<file path="config.mk">
export PLATFORM = asap7
export DESIGN_NAME = if_fetch_stage_flat
export DESIGN_NICKNAME = d
export VERILOG_FILES = /design/src/rtl/if_fetch_stage_pkg.sv /design/src/rtl/if_fetch_stage_if.sv /design/src/rtl/if_pc_gen.sv /design/src/rtl/if_fetch_stage.sv /design/src/flat_wrapper.sv
export SDC_FILE = /design/constraint.sdc
export NUM_CORES = 1
export LEC_CHECK = 0
export ABC_CLOCK_PERIOD_IN_PS = 350
export BUFFER_PORTS_ARGS = -buffer_cell BUFx2_ASAP7_75t_R
export CAP_MARGIN = 30
export CORE_MARGIN = 0.5
export CORE_UTILIZATION = 56
export CORNER = BC
export CTS_CLUSTER_DIAMETER = 5
export DETAILED_ROUTE_END_ITERATION = 10
export PLACE_DENSITY = 0.83
export SETUP_SLACK_MARGIN = 30.0
export SLEW_MARGIN = 10
export SYNTH_ARGS = -nofsm -noshare
export SYNTH_HDL_FRONTEND = slang
export SYNTH_HIERARCHICAL = 1
export SYNTH_MINIMUM_KEEP_SIZE = 0
export SYNTH_SLANG_ARGS = --single-unit
</file>
<file path="constraint.sdc">
# times in ps, capacitances in fF
create_clock -name CLK -period 350 [get_ports CLK]
set_input_delay 17.5 -clock CLK [delete_from_list [all_inputs] [get_ports CLK]]
set_output_delay 17.5 -clock CLK [all_outputs]
set_load 2 [all_outputs]
</file>
<file path="src/rtl/if_fetch_stage_pkg.sv">
// Pipeline-wide constants and types shared by the fetch stage and its consumers.
package if_fetch_stage_pkg;

  localparam int XLEN = 32;
  localparam logic [XLEN-1:0] RESET_PC  = 32'h0000_0000;
  localparam logic [XLEN-1:0] NOP_INSTR = 32'h0000_0013;

  typedef enum logic [1:0] {
    BOOT     = 2'd0,
    FETCH    = 2'd1,
    REDIRECT = 2'd2
  } fetch_state_e;

  typedef struct packed {
    logic            valid;
    logic [XLEN-1:0] pc;
    logic [XLEN-1:0] instr;
  } ifde_t;

endpackage

</file>
<file path="src/rtl/if_fetch_stage_if.sv">
// Instruction-memory request/response bus: one outstanding request, fixed one-cycle response.
interface if_fetch_stage_if;
  import if_fetch_stage_pkg::*;

  logic            imem_req;
  logic [XLEN-1:0] imem_addr;
  logic            imem_ready;
  logic            imem_rvalid;
  logic [XLEN-1:0] imem_rdata;

  modport master (
    output imem_req,
    output imem_addr,
    input  imem_ready,
    input  imem_rvalid,
    input  imem_rdata
  );

  modport slave (
    input  imem_req,
    input  imem_addr,
    output imem_ready,
    output imem_rvalid,
    output imem_rdata
  );

endinterface

</file>
<file path="src/rtl/if_pc_gen.sv">
// Fetch PC register with its next-PC priority mux (branch, refetch, sequential, hold).
module if_pc_gen
  import if_fetch_stage_pkg::*;
#(
  parameter logic [XLEN-1:0] BOOT_PC = RESET_PC
) (
  input  logic            clk_i,
  input  logic            rst_i,
  input  logic            branch_i,
  input  logic [XLEN-1:0] branch_target_i,
  input  logic            flush_back_i,
  input  logic [XLEN-1:0] de_pc_i,
  input  logic            accept_i,
  output logic [XLEN-1:0] fetch_pc_o
);

  logic [XLEN-1:0] fetch_pc_d;
  logic [XLEN-1:0] fetch_pc_q;

  always_comb begin
    fetch_pc_d = fetch_pc_q;
    if (branch_i) begin
      fetch_pc_d = branch_target_i;
    end else if (flush_back_i) begin
      fetch_pc_d = de_pc_i;
    end else if (accept_i) begin
      fetch_pc_d = fetch_pc_q + XLEN'(4);
    end
  end

  always_ff @(posedge clk_i or posedge rst_i) begin
    if (rst_i) begin
      fetch_pc_q <= BOOT_PC;
    end else begin
      fetch_pc_q <= fetch_pc_d;
    end
  end

  assign fetch_pc_o = fetch_pc_q;

endmodule

</file>
<file path="src/rtl/if_fetch_stage.sv">
// Instruction-fetch stage: request FSM, in-flight/drop tracking and the IF/DE register.
// BOOT: idle cycle after reset | FETCH: sequential fetch | REDIRECT: first fetch at a new PC
module if_fetch_stage
  import if_fetch_stage_pkg::*;
#(
  parameter logic [XLEN-1:0] RESET_PC  = if_fetch_stage_pkg::RESET_PC,
  parameter logic [XLEN-1:0] NOP_INSTR = if_fetch_stage_pkg::NOP_INSTR
) (
  input  logic              CLK,
  input  logic              rst,
  input  logic              IFFlush,
  input  logic              IFFlushBack,
  input  logic              BranchRedirect,
  input  logic [XLEN-1:0]   BranchTarget,
  if_fetch_stage_if.master  imem,
  output logic              IFValid,
  output logic [XLEN-1:0]   IFPC,
  output logic [XLEN-1:0]   IFInstr
);

  fetch_state_e    state_q;
  logic            req_q;
  logic            pending_q;
  logic            drop_q;
  logic [XLEN-1:0] rsp_pc_q;
  logic [XLEN-1:0] fetch_pc;
  ifde_t           ifde_d;
  ifde_t           ifde_q;

  logic redirect;
  logic accept;
  logic deliver;

  assign redirect = BranchRedirect | IFFlushBack;
  assign accept   = req_q & imem.imem_ready;
  assign deliver  = imem.imem_rvalid & pending_q & ~drop_q & ~IFFlush & ~redirect;

  if_pc_gen #(
    .BOOT_PC (RESET_PC)
  ) u_pc_gen (
    .clk_i           (CLK),
    .rst_i           (rst),
    .branch_i        (BranchRedirect),
    .branch_target_i (BranchTarget),
    .flush_back_i    (IFFlushBack),
    .de_pc_i         (ifde_q.pc),
    .accept_i        (accept),
    .fetch_pc_o      (fetch_pc)
  );

  always_ff @(posedge CLK or posedge rst) begin
    if (rst) begin
      state_q <= BOOT;
      req_q   <= 1'b0;
    end else begin
      case (state_q)
        BOOT: begin
          state_q <= FETCH;
          req_q   <= 1'b1;
        end
        FETCH, REDIRECT: begin
          state_q <= redirect ? REDIRECT : FETCH;
          req_q   <= 1'b1;
        end
        default: begin
          state_q <= BOOT;
          req_q   <= 1'b0;
        end
      endcase
    end
  end

  // Squashed deliveries present a NOP but keep the last live PC for refetch.
  always_comb begin
    ifde_d = '{valid: 1'b0, pc: ifde_q.pc, instr: NOP_INSTR};
    if (deliver) begin
      ifde_d = '{valid: 1'b1, pc: rsp_pc_q, instr: imem.imem_rdata};
    end
  end

  always_ff @(posedge CLK or posedge rst) begin
    if (rst) begin
      pending_q <= 1'b0;
      drop_q    <= 1'b0;
      rsp_pc_q  <= RESET_PC;
      ifde_q    <= '{valid: 1'b0, pc: RESET_PC, instr: NOP_INSTR};
    end else begin
      pending_q <= accept;
      drop_q    <= accept & redirect;
      if (accept) begin
        rsp_pc_q <= fetch_pc;
      end
      ifde_q <= ifde_d;
    end
  end

  assign imem.imem_req  = req_q;
  assign imem.imem_addr = fetch_pc;
  assign IFValid        = ifde_q.valid;
  assign IFPC           = ifde_q.pc;
  assign IFInstr        = ifde_q.instr;

  a_rvalid_needs_pending : assert property (
    @(posedge CLK) disable iff (rst) imem.imem_rvalid |-> pending_q
  );

endmodule
</file>
<file path="src/flat_wrapper.sv">
// flat-port wrapper written by rule: the top's interface ports become plain ports
module if_fetch_stage_flat import if_fetch_stage_pkg::*;
#(
  parameter logic [XLEN-1:0] RESET_PC  = if_fetch_stage_pkg::RESET_PC,
  parameter logic [XLEN-1:0] NOP_INSTR = if_fetch_stage_pkg::NOP_INSTR
)
  (CLK, rst, IFFlush, IFFlushBack, BranchRedirect, BranchTarget, IFValid, IFPC, IFInstr, imem_imem_req, imem_imem_addr, imem_imem_ready, imem_imem_rvalid, imem_imem_rdata);
  if_fetch_stage_if imem_i ();
  input  logic CLK;
  input  logic rst;
  input  logic IFFlush;
  input  logic IFFlushBack;
  input  logic BranchRedirect;
  input  logic [XLEN-1:0] BranchTarget;
  output logic IFValid;
  output logic [XLEN-1:0] IFPC;
  output logic [XLEN-1:0] IFInstr;
  output wire logic [$bits(imem_i.imem_req)-1:0] imem_imem_req;
  output wire logic [$bits(imem_i.imem_addr)-1:0] imem_imem_addr;
  input wire logic [$bits(imem_i.imem_ready)-1:0] imem_imem_ready;
  input wire logic [$bits(imem_i.imem_rvalid)-1:0] imem_imem_rvalid;
  input wire logic [$bits(imem_i.imem_rdata)-1:0] imem_imem_rdata;
  assign imem_imem_req = imem_i.imem_req;
  assign imem_imem_addr = imem_i.imem_addr;
  assign imem_i.imem_ready = imem_imem_ready;
  assign imem_i.imem_rvalid = imem_imem_rvalid;
  assign imem_i.imem_rdata = imem_imem_rdata;
  if_fetch_stage #(.RESET_PC(RESET_PC), .NOP_INSTR(NOP_INSTR)) u_core (.CLK(CLK), .rst(rst), .IFFlush(IFFlush), .IFFlushBack(IFFlushBack), .BranchRedirect(BranchRedirect), .BranchTarget(BranchTarget), .imem(imem_i), .IFValid(IFValid), .IFPC(IFPC), .IFInstr(IFInstr));
endmodule
</file>
==> results of run 1 <==
## kinds of logic (layout without fill, tap and decap cells)
logic type | count (synthesis) | count (layout) | share of synthesized area (%)
xor gates and xnor gates | 17 | 17 | 2.79
DFF | 134 | 134 | 51.1
and+or+nand+nor | 174 | 174 | 16.7
buffers and inverters | 188 | 538 | 9.91
AOI/OAI and AO/OA | 169 | 169 | 19.3
other | 2 | 134 | 0.0880
adders and majority gates | 1 | 1 | 0.132
## cell type report
class / count / area share [%]
Clock buffer: 22 / 3.12
Clock inverter: 10 / 0.610
Inverter: 146 / 4.71
Multi-Input combinational cell: 361 / 28.4
Sequential cell: 134 / 37.3
Tap cell: 98 / 2.10
Tie cell: 134 / 4.30
Timing Repair Buffer: 360 / 19.5
## metal layers
metal	GRT usage [%]	routed length (um)
M7	0	0
M6	0	0
M5	4.78	100
M2	34.4	768
M3	35.3	1430
M4	4.31	361
## metrics by stage
| stage | total power, mW | instance area, um^2 | hold WS (ps) | utilization [%] |
|---|---|---|---|---|
| 2_1_floorplan | 1.36 | 105 | 18.3 | - |
| 6_report | 2.19 | 136 | 3.01 | 77.5 |
| 4_1_cts | 2.17 | 136 | 0.223 | 77.5 |
| 3_3_place_gp | 1.53 | 118 | 31.7 | 66.9 |
| 3_5_place_dp | 1.54 | 118 | 31.8 | 67.1 |
| 5_1_grt | 2.24 | 136 | 0.333 | 77.5 |
## timing repair
action,in CTS,in global routing
setup buffers,0,0
endpoints found under the setup margin,0,0
hold endpoints to repair,104,1
hold buffers,181,1
## state kept, by name, summed over array words and instances, names as in the netlist
name / count
u_core/IFPC: 32
u_core/IFValid: 1
u_core/imem.imem_req: 1
u_core/pending_q: 1
u_core/IFInstr: 32
u_core/rsp_pc_q: 32
u_core/drop_q: 1
u_core/state_q: 2
u_core/u_pc_gen/fetch_pc_o: 32
## power by group
| part | switching, mW | internal, mW | total [mW] | leakage [nW] |
|---|---|---|---|---|
| Sequential | 0.126 | 0.729 | 0.855 | 15.9 |
| Combinational | 0.378 | 0.354 | 0.732 | 50.4 |
| Clock | 0.250 | 0.353 | 0.603 | 4.62 |
## placed cells by master, fill, tap and decap left out, drive strengths merged, types with 4 or more instances in the layout
| cell type | count |
|---|---|
| AND2 | 46 |
| AND3 | 4 |
| AND4 | 32 |
| AO21 | 28 |
| AO221 | 5 |
| AO32 | 8 |
| AOI21 | 35 |
| BUF | 382 |
| DFFASRHQN | 134 |
| INV | 156 |
| NAND2 | 13 |
| NOR2 | 7 |
| OA21 | 52 |
| OA211 | 12 |
| OAI21 | 10 |
| OR2 | 9 |
| OR3 | 48 |
| OR4 | 11 |
| TIEHI | 134 |
| XNOR2 | 16 |
## final timing paths
| kind | to | cells past startpoint | slack, ps | startpoint |
|---|---|---|---|---|
| worst max-delay path | u_core/IFInstr[26] | 5 | 68 | u_core/pending_q |
| worst min-delay path | u_core/IFInstr[7] | 5 | 3 | imem_imem_rdata[7] |
| worst max register to register | u_core/IFInstr[26] | 5 | 68 | u_core/pending_q |
| worst min register to register | u_core/IFPC[14] | 1 | 39 | u_core/IFPC[14] |
| max in group asynchronous | u_core/IFPC[29] | 4 | 239 | rst |
| min in group asynchronous | u_core/u_pc_gen/fetch_pc_o[0] | 4 | 3 | rst |
## worst register-to-register path, delay by kind of cell, from the launching register on
| kind | cells | stage delay [ps] |
|---|---|---|
| AND/OR/NAND/NOR | 3 | 158 |
| buffers and inverters | 2 | 69 |
| flip-flops | 1 | 49 |
==> results.sh, run 1 <==
export IMPL_ys_top_cells_by_count="INVx1, DFFASRHQNx1, OA21x2"
export IMPL_clk_latency_ps=63
export IMPL_cp_top_family="simple AND/OR/NAND/NOR gates"
export IMPL_dp_cells=1051
export IMPL_grt_overflow_total=0
export IMPL_place_ws_ps=95.6
export IMPL_max_cap_violations=0
export IMPL_cts_resized=0
export IMPL_n_fill_cell=753
export IMPL_layout_nets=1225
export IMPL_p_leak_nw=70.9
export IMPL_dieHeight_um=14.3
export IMPL_synth_distinct_cells=45
export IMPL_final_max_slew_violation_count=0
export IMPL_hp_class="input port to flop"
export IMPL_synthArstFlopShare_pct=100
export IMPL_vias=8675
export IMPL_routed_wirelength_um=2660
export IMPL_instances_no_fill=1265
export IMPL_coreArea_um2=176
export IMPL_crit_type="flop to flop"
export IMPL_clock_skew_ps=4.05
export IMPL_drcViolationCount=0
export IMPL_die_w_um=14.3
export IMPL_worstMarginPinSlew_ps=185
export IMPL_cts_buffers=17
export IMPL_finalCritPeriodShare_pct=80.7
export IMPL_firstDrtPassIters=4
export IMPL_grt_first_pass_wirelength_um=4170
export IMPL_synth_top_cell_by_area="DFFASRHQNx1"
export IMPL_synth_cell_area_um2=99.4
export IMPL_grt_max_degree=51
export IMPL_path_cells="NOR2x2 > NAND3x2 > INVx2 > AND2x2 > BUFx2"
export IMPL_crit_path_start_kind="flop"
export IMPL_yosysMostFrequentCell="INVx1"
export IMPL_hpwl_um=1590
export IMPL_io_buffers=168
export IMPL_rows=49
export IMPL_synth_main_ff_cell="DFFASRHQNx1"
export IMPL_max_stage_delay_ps=69
export IMPL_htree_levels=4
export IMPL_cts_tree="done"
export IMPL_postRouteAntennaNets=0
export IMPL_cts_max_path_buffers=2
export IMPL_maxSlewHeadroom_pct=42.1
export IMPL_crit_path_end_kind="flop"
export IMPL_slowest_stage="NAND3x2"
export IMPL_vdd_ir_drop_max_mv=5.31
export IMPL_setup_violations=0
export IMPL_die_area_um2=205
export IMPL_ys_warn_count=34
export IMPL_ioPinCount=169
export IMPL_timing_fmax_mhz=3540
export IMPL_synth_seq_cells=134
export IMPL_fin_crit_ps=282
export IMPL_num_antenna_cells=0
export IMPL_fin_ws_ps=67.6
export IMPL_hold_violations=0
export IMPL_syn_to_final_growth_pct=37.1
export IMPL_multi_input_area_um2=38.7
export IMPL_via_per_inst=6.86
export IMPL_path_clk_slew_ps=13
export IMPL_grt_use_total_pct=16.2
export IMPL_ys_seq_area_share_pct=51.1
export IMPL_syn_instance_count=685
export IMPL_synth_top_cell_area_share_pct=51.1
export IMPL_drive_above_1_share_pct=46.7
export IMPL_setup_tns_ps=0
export IMPL_cp_data_required_time_ps=407
export IMPL_cp_arrival_ps=339
export IMPL_crit_buf_inv=2
export IMPL_outcome="complete, no violations"
export IMPL_regArea_um2=50.8
export IMPL_grt_pass1_vias=8168
export IMPL_synthTopCellsByArea="DFFASRHQNx1, INVx1, OA21x2"
export IMPL_globalplace_congestion=0.573
export IMPL_power_density_nw_per_um2=16100
export IMPL_cts_root_buf="BUFx4"
export IMPL_synth_avg_cell_area_um2=0.145
export IMPL_clock_sinks=134
export IMPL_cp_max_fo=33
export IMPL_wire_per_inst_um=2.10
export IMPL_initial_utilization_pct=56.6
export IMPL_rsz0062_at_grt="no"
export IMPL_first_iter_violations=286
No activity file was read; power rests on OpenSTA's default activity.
==> run 2: changes to the inputs <==
ABC_AREA = 1   (was unset)
ABC_CLOCK_PERIOD_IN_PS = 241   (was 350)
CORE_UTILIZATION = 51   (was 56)
PLACE_DENSITY = 0.79   (was 0.83)
clock period = 241 ps   (was 350 ps; I/O delays follow)
==> results.sh, run 2 <==
export IMPL_internal_power_mw=2.11
export IMPL_setup_tns_ps=0
export IMPL_drcViolationCount=0
export IMPL_finalCritPeriodShare_pct=88.0
export IMPL_synth_seq_cells=134
export IMPL_cp_arrival_ps=259
export IMPL_setup_violations=0
export IMPL_dp_cells=1212
export IMPL_worstHoldPathCells=6
export IMPL_whs_endpoint="u_core/u_pc_gen/fetch_pc_o[28]"
export IMPL_crit_path_end_kind="flop"
export IMPL_power_density_nw_per_um2=22600
export IMPL_worstMarginPinSlew_ps=139
export IMPL_routed_wirelength_um=2810
export IMPL_p_sw_share_pct=39.3
export IMPL_htree_levels=4
export IMPL_cp_data_required_time_ps=288
export IMPL_syn_instance_count=827
export IMPL_clk_latency_ps=62
export IMPL_ys_seq_area_share_pct=45.7
export IMPL_cts_tree="done"
export IMPL_layout_nets=1447
export IMPL_drive_above_1_share_pct=38.9
export IMPL_postRouteAntennaNets=0
export IMPL_final_common_cell="BUFx2"
export IMPL_ys_top_cells_by_count="INVx1, DFFASRHQNx1, NOR2x1"
export IMPL_io_buffers=168
export IMPL_outcome="complete, no violations"
export IMPL_power_mw=3.49
export IMPL_yosysMostFrequentCell="INVx1"
export IMPL_synth_main_ff_cell="DFFASRHQNx1"
export IMPL_firstDrtPassIters=4
export IMPL_vdd_ir_drop_max_mv=7.48
export IMPL_grt_first_pass_wirelength_um=4420
export IMPL_hpwl_um=1850
export IMPL_die_w_um=15.8
export IMPL_grt_use_total_pct=14.0
export IMPL_timing_fmax_mhz=4710
export IMPL_crit_type="flop to flop"
export IMPL_synth_top_cell_by_area="DFFASRHQNx1"
export IMPL_cts_root_buf="BUFx4"
export IMPL_grt_pass1_vias=8893
export IMPL_wire_per_inst_um=1.87
export IMPL_multi_input_area_um2=49.0
export IMPL_maxSlewHeadroom_pct=56.5
export IMPL_initial_utilization_pct=51.9
export IMPL_via_per_inst=6.36
export IMPL_max_cap_violations=0
export IMPL_worstSetupStartpoint="u_core/imem.imem_req"
export IMPL_seq_power_share_pct=34.6
export IMPL_die_area_um2=248
export IMPL_vias=9521
export IMPL_clkPwrFrac_pct=23.7
export IMPL_cts_buffers=17
export IMPL_num_antenna_cells=0
export IMPL_clock_sinks=134
export IMPL_hold_violations=0
export IMPL_placed_area_um2=130
export IMPL_syn_to_final_growth_pct=38.9
export IMPL_synthArstFlopShare_pct=100
export IMPL_whs_ps=3.66
export IMPL_rsz0062_at_grt="yes"
export IMPL_pwr_share_comb_pct=41.6
export IMPL_p_sw_mw=1.37
export IMPL_path_clk_slew_ps=12
export IMPL_crit_path_start_kind="flop"
export IMPL_clock_skew_ps=3.78
export IMPL_grt_max_degree=65
export IMPL_synth_distinct_cells=35
export IMPL_holdCritStartpoint="BranchTarget[28]"
export IMPL_r2r_slack_ps=29
export IMPL_ioPinCount=169
export IMPL_rows=54
export IMPL_synth_cell_area_um2=111
export IMPL_globalplace_congestion=0.582
export IMPL_final_cell_mix="BUFx2, INVx1, DFFASRHQNx1, TIEHIx1, NOR2x1"
export IMPL_regArea_um2=50.8
export IMPL_fin_area_um2=154
export IMPL_reg2regPathDepth=10
export IMPL_instances_no_fill=1497
export IMPL_r2r_end="u_core/u_pc_gen/fetch_pc_o[29]"
export IMPL_grt_overflow_total=0
export IMPL_ys_warn_count=34
export IMPL_cp_max_fo=31
export IMPL_hp_class="input port to flop"
export IMPL_worstReg2RegStart="u_core/imem.imem_req"
export IMPL_synth_top_cell_area_share_pct=45.7
export IMPL_n_fill_cell=1026
export IMPL_p_leak_nw=73.5
export IMPL_coreArea_um2=214
export IMPL_cts_max_path_buffers=2
export IMPL_synth_avg_cell_area_um2=0.134
export IMPL_synthTopCellsByArea="DFFASRHQNx1, NOR2x1, AOI21x1"
export IMPL_final_max_slew_violation_count=0
export IMPL_fin_crit_ps=212
export IMPL_first_iter_violations=258
export IMPL_dieHeight_um=15.8
-- run 2: how the worst max path moves through the flow --
| stage | to | slack [ps] | cells past startpoint |
|---|---|---|---|
| 2_1_floorplan | u_core/u_pc_gen/fetch_pc_o[26] | 32 | 10 |
| 3_3_place_gp | u_core/u_pc_gen/fetch_pc_o[17] | 40 | 7 |
| 3_5_place_dp | u_core/u_pc_gen/fetch_pc_o[17] | 37 | 7 |
| 4_1_cts | u_core/u_pc_gen/fetch_pc_o[29] | 31 | 10 |
| 5_1_grt | u_core/u_pc_gen/fetch_pc_o[29] | 30 | 10 |
| 6_report | u_core/u_pc_gen/fetch_pc_o[29] | 29 | 10 |
-- run 2: final cells by class --
cell class / count / area share, %
inverters: 164 / 4.69
tie cells: 134 / 3.80
well taps: 108 / 2.04
multi-input cells: 481 / 31.7
flip-flops and latches: 134 / 32.9
repair buffers: 444 / 21.6
clock buffers: 20 / 2.33
clock inverters: 12 / 0.879
-- run 2: worst max-delay path, stage by stage, from the launching register on --
cell	delay (ps)
DFFASRHQNx1	42
INVx2	9
NAND2x1	8
INVx1	10
INVx1	14
NAND2x2	14
BUFx12f	18
BUFx12f	23
OAI21x1	9
OAI22x1	10
BUFx2	16
-- run 2: kinds of logic (layout without fill, tap and decap cells) --
kind of cell             Yosys count  count (layout)  synth area share, %
AND/OR/NAND/NOR                  275             275                 22.9
XOR/XNOR                           9               9                 1.34
buffers and inverters            210             640                 10.1
adder cells (fa/ha/maj)            1               1                0.118
flip-flops                       134             134                 45.7
AO/OA/AOI/OAI                    196             196                 19.7
other                              2             134               0.0788
-- run 2: timing repair --
| item | 4_1_cts | 5_1_grt |
|---|---|---|
| hold endpoints to repair | 118 | 0 |
| resized for setup | 0 | 5 |
| setup buffers | 0 | 6 |
| endpoints found under the setup margin | 0 | 10 |
| hold buffers | 247 | 0 |
-- run 2: metal layers --
layer  track usage (%)  vias to the layer above  wire [um]
M1                   -                     3531          -
M2                32.5                     5126        941
M3                30.0                      757       1440
M4                2.80                      107        345
M5                3.08                        0         74
M6                   0                        0          0
M7                   0                        -          0
-- run 2: metrics by stage --
| stage | utilization [%] | setup slack (ps) |
|---|---|---|
| 6_report | 72.0 | 28.8 |
| 5_1_grt | 72.0 | 29.9 |
| 3_3_place_gp | 60.9 | 39.7 |
| 4_1_cts | 71.7 | 31.1 |
| 3_5_place_dp | 60.9 | 36.6 |
| 2_1_floorplan | - | 31.9 |
-- run 2: power groups by stage --
stage | clock network (mW) | logic [mW] | registers (mW)
global route | 0.857 | 1.51 | 1.22
finish | 0.827 | 1.45 | 1.21
detailed placement | 0 | 1.32 | 1.22
global placement | 0 | 1.31 | 1.22
floorplan | 0 | 1.02 | 1.20
CTS | 0.825 | 1.42 | 1.21
==> run 3: changes to the inputs <==
CORE_ASPECT_RATIO = 1.4   (was unset)
PLACE_DENSITY = 0.88   (was 0.79)
==> results.sh, run 3 (same netlist as run 2, synthesis figures left out) <==
export IMPL_max_cap_violations=0
export IMPL_busiest_layer="M3"
export IMPL_cts_tree="done"
export IMPL_dieHeight_um=18.5
export IMPL_die_area_um2=249
export IMPL_setup_tns_ps=0
export IMPL_instances_no_fill=1522
export IMPL_cts_root_buf="BUFx4"
export IMPL_globalplace_congestion=0.578
export IMPL_path_cells="NOR2x2 > NAND2x1 > NOR2x1 > NAND2x1 > OA21x2 > AOI21x1 > OAI21x1 > BUFx2"
export IMPL_fin_area_um2=155
export IMPL_vias=9785
export IMPL_dp_cells=1229
export IMPL_final_cell_mix="BUFx2, INVx1, DFFASRHQNx1, TIEHIx1, NOR2x1"
export IMPL_hp_class="input port to flop"
export IMPL_crit_type="flop to flop"
export IMPL_layout_nets=1453
export IMPL_cts_buffers=17
export IMPL_timing_fmax_mhz=4700
export IMPL_grt_overflow_total=0
export IMPL_max_stage_delay_ps=53
export IMPL_setup_violations=0
export IMPL_drcViolationCount=0
export IMPL_rows=64
export IMPL_htree_levels=4
export IMPL_clock_skew_ps=7.57
export IMPL_die_w_um=13.5
export IMPL_fin_crit_ps=213
export IMPL_grt_use_total_pct=14.6
export IMPL_syn_to_final_growth_pct=39.6
export IMPL_fin_ws_ps=28.5
export IMPL_initial_utilization_pct=51.8
export IMPL_power_mw=3.50
export IMPL_cp_top_family="simple AND/OR/NAND/NOR gates"
export IMPL_routed_wirelength_um=2970
export IMPL_power_density_nw_per_um2=22600
export IMPL_firstDrtPassIters=4
export IMPL_postRouteAntennaNets=0
export IMPL_crit_path_end_kind="flop"
export IMPL_drive_above_1_share_pct=39.2
export IMPL_worstMarginPinSlew_ps=127
export IMPL_path_clk_slew_ps=13
export IMPL_use_m2_pct=28.3
export IMPL_p_leak_nw=73.5
export IMPL_crit_buf_inv=1
export IMPL_ioPinCount=169
export IMPL_cp_arrival_ps=263
export IMPL_via_per_inst=6.43
export IMPL_rsz0062_at_grt="no"
export IMPL_n_fill_cell=911
export IMPL_whs_ps=3.37
export IMPL_grt_max_degree=65
export IMPL_cp_max_fo=5
export IMPL_placed_area_um2=131
export IMPL_outcome="complete, no violations"
export IMPL_num_antenna_cells=0
export IMPL_place_ws_ps=35.3
export IMPL_use_m4_pct=2.74
export IMPL_first_iter_violations=137
export IMPL_final_max_slew_violation_count=0
export IMPL_io_buffers=168
export IMPL_m3_usage_pct=33.8
export IMPL_final_common_cell="BUFx2"
export IMPL_hold_violations=0
export IMPL_crit_top_cell="NAND2x1"
export IMPL_vdd_ir_drop_max_mv=8.95
export IMPL_coreArea_um2=215
export IMPL_clk_latency_ps=66
export IMPL_hpwl_um=1770
export IMPL_post_route_util_pct=72.2
export IMPL_grt_pass1_vias=9477
export IMPL_grt_first_pass_wirelength_um=4560
export IMPL_clock_sinks=134
export IMPL_slowest_stage="DFFASRHQNx1"
export IMPL_crit_path_start_kind="flop"
export IMPL_cts_max_path_buffers=2
export IMPL_wire_per_inst_um=1.95
export IMPL_finalCritPeriodShare_pct=88.2
export IMPL_cp_data_required_time_ps=291
export IMPL_maxSlewHeadroom_pct=60.4
[run 3: changes by cell type in the layout (fill, tap and decap cells not counted)]
cell / previous run / this run
INVx2: 4 / 3
INVx4: 2 / 5
BUFx6f: 3 / 5
BUFx12f: 2 / 1
INVx3: 2 / 5
BUFx2: 418 / 419
INVx5: 7 / 2
CKINVDCx5p33: 1 / 0
BUFx8: 0 / 2
BUFx3: 24 / 26
[run 3: power breakdown]
part	switching, mW	internal, mW
sequential	0.140	1.07
clock	0.370	0.462
combinational	0.849	0.612
[run 3: per-layer routing]
metal | share of wire (%) | routed length, um
M7 | 0 | 0
M6 | 0 | 0
M5 | 5.7 | 168
M4 | 11 | 314
M3 | 56 | 1670
M2 | 28 | 823
[run 3: final timing paths]
path                                                     from                        endpoint  slack, ps  cells after the start
worst max register to register  u_core/u_pc_gen/fetch_pc_o[3]  u_core/u_pc_gen/fetch_pc_o[28]         28                      8
min in group asynchronous                                 rst                  u_core/IFPC[0]         10                      6
worst min register to register            u_core/rsp_pc_q[13]                 u_core/IFPC[13]         44                      3
max in group asynchronous                                 rst  u_core/u_pc_gen/fetch_pc_o[30]        156                      6
worst max-delay path            u_core/u_pc_gen/fetch_pc_o[3]  u_core/u_pc_gen/fetch_pc_o[28]         28                      8
worst min-delay path                         BranchTarget[12]  u_core/u_pc_gen/fetch_pc_o[12]          3                      5
[run 3: repair_timing]
| action | 4_1_cts | 5_1_grt |
|---|---|---|
| setup endpoints to repair | 0 | 10 |
| hold buffers | 245 | 5 |
| setup buffers | 0 | 12 |
| resized for setup | 0 | 3 |
| hold endpoints to repair | 185 | 5 |
[run 3: area by class of cell]
| cell class | count | area (um^2) | area share [%] |
|---|---|---|---|
| flip-flops and latches | 134 | 50.8 | 32.8 |
| multi-input cells | 481 | 49.0 | 31.6 |
| repair buffers | 450 | 33.7 | 21.8 |
| inverters | 164 | 7.25 | 4.67 |
| tie cells | 134 | 5.86 | 3.78 |
| clock buffers | 20 | 3.79 | 2.44 |
| well taps | 128 | 3.73 | 2.41 |
| clock inverters | 11 | 0.933 | 0.602 |
[run 3: worst min-delay path, cell delays in order]
cell and delay (ps):
BUFx2 10, BUFx2 12, BUFx2 13, OA21x2 15, AO21x2 15
